`src/rtl/mem_access_unit_if.sv`:
```
// Data-memory bus between the MEM-stage access unit (master) and data memory (slave).
interface mem_access_unit_if;
    logic        dmem_req;
    logic        dmem_we;
    logic [31:0] dmem_addr;
    logic [3:0]  dmem_be;
    logic [31:0] dmem_wdata;
    logic        dmem_ack;
    logic [31:0] dmem_rdata;

    modport master (
        output dmem_req, dmem_we, dmem_addr, dmem_be, dmem_wdata,
        input  dmem_ack, dmem_rdata
    );

    modport slave (
        input  dmem_req, dmem_we, dmem_addr, dmem_be, dmem_wdata,
        output dmem_ack, dmem_rdata
    );
endinterface

```
`src/rtl/mem_access_unit.sv`:
```
// MEM-stage load/store sequencer: stalls the pipeline, issues one data-memory
// request per access, formats load data and reports bus-error on timeout.
//
// state | meaning
// IDLE  | no access in flight; an aligned load/store starts a request
// REQ   | request on the bus, waiting for ack or timeout
// DONE  | result registered, pipeline released for one cycle
module mem_access_unit #(
    parameter int TIMEOUT = 255
) (
    input  logic                      clk,
    input  logic                      reset_n,
    input  logic                      memread_m,
    input  logic                      memwrite_m,
    input  logic [1:0]                memsize_m,
    input  logic                      memsigned_m,
    input  logic [31:0]               execout_m,
    input  logic [31:0]               writedata_m,
    output logic [31:0]               readdata_m,
    output logic                      stall_m,
    output logic                      misalign_m,
    output logic                      buserr_m,
    mem_access_unit_if.master         dbus
);

    localparam int CNT_W = (TIMEOUT < 1) ? 1 : $clog2(TIMEOUT + 1);
    localparam logic [CNT_W-1:0] CNT_MAX = CNT_W'(TIMEOUT);

    typedef enum logic [1:0] {
        ST_IDLE = 2'd0,
        ST_REQ  = 2'd1,
        ST_DONE = 2'd2
    } state_t;

    state_t           state_q, state_d;
    logic [CNT_W-1:0] cnt_q, cnt_d;
    logic             access;
    logic             misaligned;
    logic             req;
    logic             ack_hit;
    logic             timeout_hit;
    logic [3:0]       be_raw;
    logic [31:0]      wdata_fmt;
    logic [7:0]       ld_byte;
    logic [15:0]      ld_half;
    logic [31:0]      load_fmt;

    assign access = memread_m | memwrite_m;

    always_comb begin
        misaligned = 1'b0;
        case (memsize_m)
            2'b00:   misaligned = 1'b0;
            2'b01:   misaligned = execout_m[0];
            default: misaligned = |execout_m[1:0];
        endcase
    end

    assign misalign_m = access & misaligned;

    always_comb begin
        be_raw    = 4'b1111;
        wdata_fmt = writedata_m;
        case (memsize_m)
            2'b00: begin
                be_raw    = 4'b0001 << execout_m[1:0];
                wdata_fmt = {4{writedata_m[7:0]}};
            end
            2'b01: begin
                be_raw    = 4'b0011 << execout_m[1:0];
                wdata_fmt = {2{writedata_m[15:0]}};
            end
            default: begin
                be_raw    = 4'b1111;
                wdata_fmt = writedata_m;
            end
        endcase
    end

    always_comb begin
        ld_byte  = dbus.dmem_rdata[7:0];
        ld_half  = execout_m[1] ? dbus.dmem_rdata[31:16] : dbus.dmem_rdata[15:0];
        load_fmt = dbus.dmem_rdata;
        case (execout_m[1:0])
            2'b00:   ld_byte = dbus.dmem_rdata[7:0];
            2'b01:   ld_byte = dbus.dmem_rdata[15:8];
            2'b10:   ld_byte = dbus.dmem_rdata[23:16];
            default: ld_byte = dbus.dmem_rdata[31:24];
        endcase
        case (memsize_m)
            2'b00:   load_fmt = {{24{memsigned_m & ld_byte[7]}}, ld_byte};
            2'b01:   load_fmt = {{16{memsigned_m & ld_half[15]}}, ld_half};
            default: load_fmt = dbus.dmem_rdata;
        endcase
    end

    // Outputs are gated by reset_n so the pipeline is released while reset is held,
    // even if a load/store is still presented in the (forced) IDLE state.
    always_comb begin
        state_d     = state_q;
        cnt_d       = cnt_q;
        stall_m     = 1'b0;
        req         = 1'b0;
        ack_hit     = 1'b0;
        timeout_hit = 1'b0;
        if (reset_n) begin
            case (state_q)
                ST_IDLE: begin
                    if (access && !misaligned) begin
                        stall_m = 1'b1;
                        cnt_d   = '0;
                        state_d = ST_REQ;
                    end
                end
                ST_REQ: begin
                    req     = 1'b1;
                    stall_m = 1'b1;
                    if (dbus.dmem_ack) begin
                        ack_hit = 1'b1;
                        state_d = ST_DONE;
                    end else if (cnt_q == CNT_MAX) begin
                        timeout_hit = 1'b1;
                        state_d     = ST_DONE;
                    end else begin
                        cnt_d = cnt_q + CNT_W'(1);
                    end
                end
                ST_DONE: begin
                    state_d = ST_IDLE;
                end
                default: begin
                    state_d = ST_IDLE;
                end
            endcase
        end
    end

    assign dbus.dmem_req   = req;
    assign dbus.dmem_we    = req & memwrite_m;
    assign dbus.dmem_addr  = {execout_m[31:2], 2'b00};
    assign dbus.dmem_be    = req ? be_raw : 4'b0000;
    assign dbus.dmem_wdata = wdata_fmt;

    always_ff @(posedge clk or negedge reset_n) begin
        if (!reset_n) begin
            state_q    <= ST_IDLE;
            cnt_q      <= '0;
            readdata_m <= '0;
            buserr_m   <= 1'b0;
        end else begin
            state_q <= state_d;
            cnt_q   <= cnt_d;
            // Stores leave readdata_m alone, including on a store timeout.
            if (ack_hit && memread_m)
                readdata_m <= load_fmt;
            else if (timeout_hit && memread_m)
                readdata_m <= '0;
            if (ack_hit)
                buserr_m <= 1'b0;
            else if (timeout_hit)
                buserr_m <= 1'b1;
        end
    end

endmodule

```
`src/flat_wrapper.sv`:
```
// flat-port wrapper written by rule: the top's interface ports become plain ports
module mem_access_unit_flat 
#(
    parameter int TIMEOUT = 255
)
  (clk, reset_n, memread_m, memwrite_m, memsize_m, memsigned_m, execout_m, writedata_m, readdata_m, stall_m, misalign_m, buserr_m, dbus_dmem_req, dbus_dmem_we, dbus_dmem_addr, dbus_dmem_be, dbus_dmem_wdata, dbus_dmem_ack, dbus_dmem_rdata);
  mem_access_unit_if dbus_i ();
  input  logic clk;
  input  logic reset_n;
  input  logic memread_m;
  input  logic memwrite_m;
  input  logic [1:0] memsize_m;
  input  logic memsigned_m;
  input  logic [31:0] execout_m;
  input  logic [31:0] writedata_m;
  output logic [31:0] readdata_m;
  output logic stall_m;
  output logic misalign_m;
  output logic buserr_m;
  output wire logic [$bits(dbus_i.dmem_req)-1:0] dbus_dmem_req;
  output wire logic [$bits(dbus_i.dmem_we)-1:0] dbus_dmem_we;
  output wire logic [$bits(dbus_i.dmem_addr)-1:0] dbus_dmem_addr;
  output wire logic [$bits(dbus_i.dmem_be)-1:0] dbus_dmem_be;
  output wire logic [$bits(dbus_i.dmem_wdata)-1:0] dbus_dmem_wdata;
  input wire logic [$bits(dbus_i.dmem_ack)-1:0] dbus_dmem_ack;
  input wire logic [$bits(dbus_i.dmem_rdata)-1:0] dbus_dmem_rdata;
  assign dbus_dmem_req = dbus_i.dmem_req;
  assign dbus_dmem_we = dbus_i.dmem_we;
  assign dbus_dmem_addr = dbus_i.dmem_addr;
  assign dbus_dmem_be = dbus_i.dmem_be;
  assign dbus_dmem_wdata = dbus_i.dmem_wdata;
  assign dbus_i.dmem_ack = dbus_dmem_ack;
  assign dbus_i.dmem_rdata = dbus_dmem_rdata;
  mem_access_unit #(.TIMEOUT(TIMEOUT)) u_core (.clk(clk), .reset_n(reset_n), .memread_m(memread_m), .memwrite_m(memwrite_m), .memsize_m(memsize_m), .memsigned_m(memsigned_m), .execout_m(execout_m), .writedata_m(writedata_m), .readdata_m(readdata_m), .stall_m(stall_m), .misalign_m(misalign_m), .buserr_m(buserr_m), .dbus(dbus_i));
endmodule
```
`config.mk`:
```
export PLATFORM = ihp-sg13g2
export DESIGN_NAME = mem_access_unit_flat
export DESIGN_NICKNAME = d
export VERILOG_FILES = /design/src/rtl/mem_access_unit_if.sv /design/src/rtl/mem_access_unit.sv /design/src/flat_wrapper.sv
export SDC_FILE = /design/constraint.sdc
export NUM_CORES = 1
export LEC_CHECK = 0
export BUFFER_PORTS_ARGS = -buffer_cell sg13g2_buf_2
export CELL_PAD_IN_SITES_DETAIL_PLACEMENT = 0
export CELL_PAD_IN_SITES_GLOBAL_PLACEMENT = 1
export CORE_MARGIN = 20
export CORE_UTILIZATION = 31
export CTS_BUF_LIST = sg13g2_buf_8
export CTS_CLUSTER_DIAMETER = 40
export DETAILED_ROUTE_END_ITERATION = 6
export GPL_TIMING_DRIVEN = 0
export PLACE_DENSITY_LB_ADDON = 0.1
export SYNTH_ARGS = -nofsm -noshare
export SYNTH_HDL_FRONTEND = slang
export SYNTH_SLANG_ARGS = --single-unit
```
`constraint.sdc`:
```
create_clock -name clk -period 4 [get_ports clk]
set_clock_uncertainty 0.2 [all_clocks]
set_input_delay 0.6 -clock clk [delete_from_list [all_inputs] [get_ports clk]]
set_output_delay 0.6 -clock clk [all_outputs]
set_load 0.01 [all_outputs]
```
Word-level counts from Yosys, hierarchy flattened --
Index checks and enable logic that the tools add are counted.
Operators by class: $add $sub $neg 1, equality and inequality tests 9, shift-type cells 2, multiplexer cells 31, bitwise operators 5, reductions and logical operators 13
Operator list (number):
- $pmux W32 S2 | 2
- $mux W32 | 2
- $mux W8 | 3
- $pmux W8 S3 | 1
- $mux W16 | 1
- $pmux W8 S2 | 1
- $mux W1 | 13
- $add A8 B1 Y8 const B | 1
- $eq A8 B8 Y1 const B | 1
- $pmux W4 S2 | 1
- $eq A2 B1 Y1 const B | 3
- $logic_not A2 Y1 | 3
- $mux W2 | 3
- $reduce_bool A2 Y1 | 3
- $reduce_and A5 Y1 | 1
- $and A1 B1 Y1 | 4
- $mux W4 | 1
- $ne A2 B2 Y1 const B | 2
- $pmux W1 S2 | 2
- $pmux W2 S2 | 1
- $shl A1 B2 Y4 const A | 1
- $shl A2 B2 Y4 const A | 1
- $logic_and A1 B1 Y1 | 3
- $ne A3 B2 Y1 const B | 1
- other kinds (6) | 6
Storage, ports and cells: bits in registers 43, bits of input ports 104, output and inout bits 105, word-level logic and storage cells 65

Longest topological paths before layout --
word-level depth 8, depth in mapped cells 8, mapped depth without buffers 5

Worst setup path before layout --
OpenSTA, ideal clock, no wires.
path type input to output, from input memsize_m[1], to output dbus_dmem_wdata[21], arrival time 1.318 ns, data required time 3.200 ns, slack 1.882 ns, stages 4, path buffers 3, path through buf_1 buf_1 buf_1 mux2_1
On the way: longest elaborated chain between the ends 2, elaborated cells on any way between the ends 3, those cells by class eq/ne: 1; mux: 1; reduce/logical: 1
RTL lines:
- from (decl) | line flat_wrapper.sv:12 | input logic [1:0] memsize_m;
- $eq A2 B1 Y1 or $logic_not A2 Y1 (tied branches) | line mem_access_unit.sv:64 | case (memsize_m)
- $pmux W32 S2 (*) | line mem_access_unit.sv:64
- to (decl) | line flat_wrapper.sv:24 | output wire logic [$bits(dbus_i.dmem_wdata)-1:0] dbus_dmem_wdata;
Mark *: on every way between the ends. The rest lies on a longest branch, timed or not.

Final worst setup path --
from input memsize_m[1], to output dbus_dmem_wdata[22]
The elaborated chain is that of the path after synthesis.

==> impl_summary.txt <==
----------------------------------------------------
[Clock tree]
  CTS sink count ... 43
  Clk buf depth ... 2
  Cells resized by post-CTS repair ... 0
  Clock latency reported for the late side of the worst-skew pair ... roughly 0.18 ns
  Clock transition at the register clock pins on the worst setup and hold paths after CTS ... about 0.03 ns
  Number of buffers created by CTS ... 9
  Number of hold buffers added after CTS ... 0
  TritonCTS clock tree ... done
  Buffers inserted during post-CTS setup optimization ... 0
  Cell chosen for the clock root ... sg13g2_buf_8
  CTS H-Tree Depth ... 3

[Yosys]
  Number of flip-flops and latches in the synthesized netlist ... 43
  Top_reg_cell synth ... sg13g2_dfrbpq_1
  Avg Inst Size Synth ... about 14 um2
  Cell types occupying the most area after synthesis ... sg13g2_dfrbpq_1 39%, sg13g2_buf_1 7.3%, sg13g2_mux2_1 6.4%
  Cell type with the largest total area after synthesis ... sg13g2_dfrbpq_1
  Number of instances in the synthesized netlist ... 383
  Post-synth top area share ... between 30% and 40%
  Mapped Area ... about 0.0054 mm2
  Fraction of the yosys area taken by sequential cells ... between 30% and 40%
  Post-synthesis cell type count ... 29
  Number of synthesis warnings ... 1

[Route]
  Violation count after the first detailed-routing iteration ... 200
  Final ANT Viol Nets ... 0
  Vias per cell ... ~5.6
  Vias post-DR ... 3355
  Total Wirelength ... 18900 um
  Wirelength per Cell ... 31.5 um
  DRC violations left ... 0
  Pre-Repair DR Iteration Count ... 4

[Power]
  Switching power of the nets ... 414 uW
  Fraction of power consumed by combinational cells ... a little over a quarter
  Net switching share of the total power ... 25.4%
  Power density over cell area ... approximately 220 mW/mm2
  Internal power summed over all cells ... between 1 and 1.5 mW
  Worst supply voltage drop on vdd ... 4.59 mV
  Part of the power in registers ... 54.4%
  Standby leakage power ... 625 nW
  Clock share of power ... around 18%

[Timing]
  # setup viols final ... 0
  Final period utilization ... between 60% and 70%
  WHS ... between 0.08 and 0.09 ns
  Slew at the pin closest to its max-slew limit ... 0.340 ns
  Fin. Hold Viols ... 0
  Highest clock rate ... between 300 and 400 MHz
  Max Slew Vio Count ... 0
  Unrepaired setup endpoints after global routing ... false
  Max-fanout violation count ... 0
  Clock period minus final worst setup slack ... between 2 and 3 ns
  Max transition margin ... 86.4%
  Setup TNS after final layout ... 0 ns

[Global routing]
  Leftover overflow at the end of global routing ... 0
  GRT Util Overall ... a little over 8%
  Pin count of the biggest net entering global routing ... 9
  First-pass GRT wire length ... about 26000 um
  Number of global-route vias before repair ... around 3500
  Antenna violations before repair ... 0

[Final layout]
  Leading cell type in the layout, fill and taps excluded ... sg13g2_buf_2
  Fraction of layout cells with a size suffix above 1 ... about 33%
  Commonest cells after routing, fill and taps aside ... 180 x sg13g2_buf_2, 83 x sg13g2_buf_1, 43 x sg13g2_dfrbpq_1, 38 x sg13g2_o21ai_1, 35 x sg13g2_inv_1
  Fill cell instance count of the final layout ... about 1100
  Layout Cell Area excl Fill ... between 0.007 and 0.008 mm2
  Synth-to-Final Area Change ... 37.6%
  Number of antenna cells inserted ... 0
  Final net count ... roughly 700

[Critical path]
  Maximum fanout along the worst path ... 8
  Critical path required time ... 3.20 ns
  Critical Path End Type ... primary output
  Cell family with most CP delay ... buffers and inverters
  Largest stage delay on the critical path ... 0.21 ns
  Cell with the largest stage delay on the worst path ... sg13g2_buf_1
  CP cell instances ... buf_1, buf_1, buf_1, buf_1, buf_1, mux2_1, buf_2
  Worst endpoint data arrival time ... 1.75 ns
  Crit-path most repeated cell ... sg13g2_buf_1
  Worst setup path category ... in -> out
  Buffers & Inverters on Critical Path ... 6
  Startpoint Class ... input pin

[Die]
  Initial cell density of the core ... approximately a third
  CORE AREA ... 0.0169 mm2
  Tapcells inserted ... 0
  Boundary Pins ... between 200 and 250
  Die width ... about 170 um
  DIE AREA ... roughly 0.030 mm2
  Cell Rows ... 34
  Die H ... ~170 um

[Worst hold path]
  Worst min-delay path class ... reg -> reg

[Placed design]
  Port Buffer Count ... 173
  Routability congestion estimate from global placement ... about 0.52
  Total half-perimeter wirelength after legalization and detailed placement ... ~16000 um
  Placed standard-cell area ... between 0.007 and 0.008 mm2

[Run status]
  Run status ... complete, no violations

[Job]
  Max capacitance violation total ... 0

----------------------------------------------------
sequential cells by signal, summed over array words and instances (netlist names):
register,flops
u_core.readdata_m,32
u_core.state_q,2
u_core.buserr_m,1
u_core.cnt_q,8
through the flow:
step / instances / util (%) / total power, mW / setup slack (ns)
finish: 600 / 43.8 / 1.63 / 1.45
global route: 600 / 43.8 / 1.71 / 1.31
CTS: 600 / 43.8 / 1.65 / 1.43
detailed placement: 586 / 42.4 / 1.35 / 1.43
global placement: 557 / 41.2 / 1.33 / 1.40
floorplan: 384 / - / 1.09 / 1.88
worst min-delay path: stages, from the launching register on:
cell and delay, ns:
sg13g2_dfrbpq_1 0.18, sg13g2_nand2_1 0.04, sg13g2_o21ai_1 0.04
worst paths after layout:
path / startpoint / endpoint / slack, ns / depth (start not counted)
max reg2reg: u_core.state_q[0] / u_core.readdata_m[30] / 2.22 / 10
max in group asynchronous: reset_n / u_core.buserr_m / 2.40 / 4
max: memsize_m[1] / dbus_dmem_wdata[22] / 1.45 / 7
min in group asynchronous: reset_n / u_core.readdata_m[29] / 0.56 / 2
min reg2reg: u_core.readdata_m[6] / u_core.readdata_m[6] / 0.08 / 2
min: u_core.readdata_m[6] / u_core.readdata_m[6] / 0.08 / 2
cell usage after synthesis, drive strengths merged, types with 4 or more instances:
library cell	n
mux2	19
a21oi	30
a221oi	18
a22oi	17
inv	30
nand2b	7
nor2b	13
nor3	6
o21ai	38
nand2	23
nand4	4
dfrbpq	43
a21o	23
nor2	12
nand3	12
and2	14
buf	66
layer usage:
metal | up-vias | wire [um] | global-route usage (%)
Metal4 | 0 | 626 | 0.188
Metal2 | 1519 | 9410 | 20.2
Metal1 | 1763 | - | -
Metal3 | 73 | 8830 | 13.2
Metal5 | - | 0 | 0
cell families after synthesis:
family | synth area share, %
mux | 6.40
flops | 39.1
other cells | 0.135
buf+inv | 13.2
simple gates | 16.0
compound gates | 25.2
power by group through the flow:
| stage | Clock [mW] | Combinational (mW) | Sequential [mW] |
|---|---|---|---|
| after floorplan | 0 | 0.179 | 0.910 |
| after CTS | 0.301 | 0.458 | 0.886 |
| after global placement | 0 | 0.447 | 0.887 |
| final | 0.298 | 0.446 | 0.885 |
| after detailed placement | 0 | 0.456 | 0.892 |
| after global routing | 0.315 | 0.493 | 0.898 |
layout make-up:
| class | count | area (um2) | share of cell area (%) |
|---|---|---|---|
| multi-input cells | 243 | 2560 | 34.6 |
| flip-flops and latches | 43 | 2110 | 28.4 |
| repair buffers | 202 | 1780 | 24.0 |
| plain buffers | 66 | 546 | 7.37 |
| clock buffers | 9 | 212 | 2.86 |
| inverters | 30 | 163 | 2.20 |
| clock inverters | 5 | 27.2 | 0.367 |
| tie cells | 2 | 14.5 | 0.196 |
(Power assumes the default switching activity.)
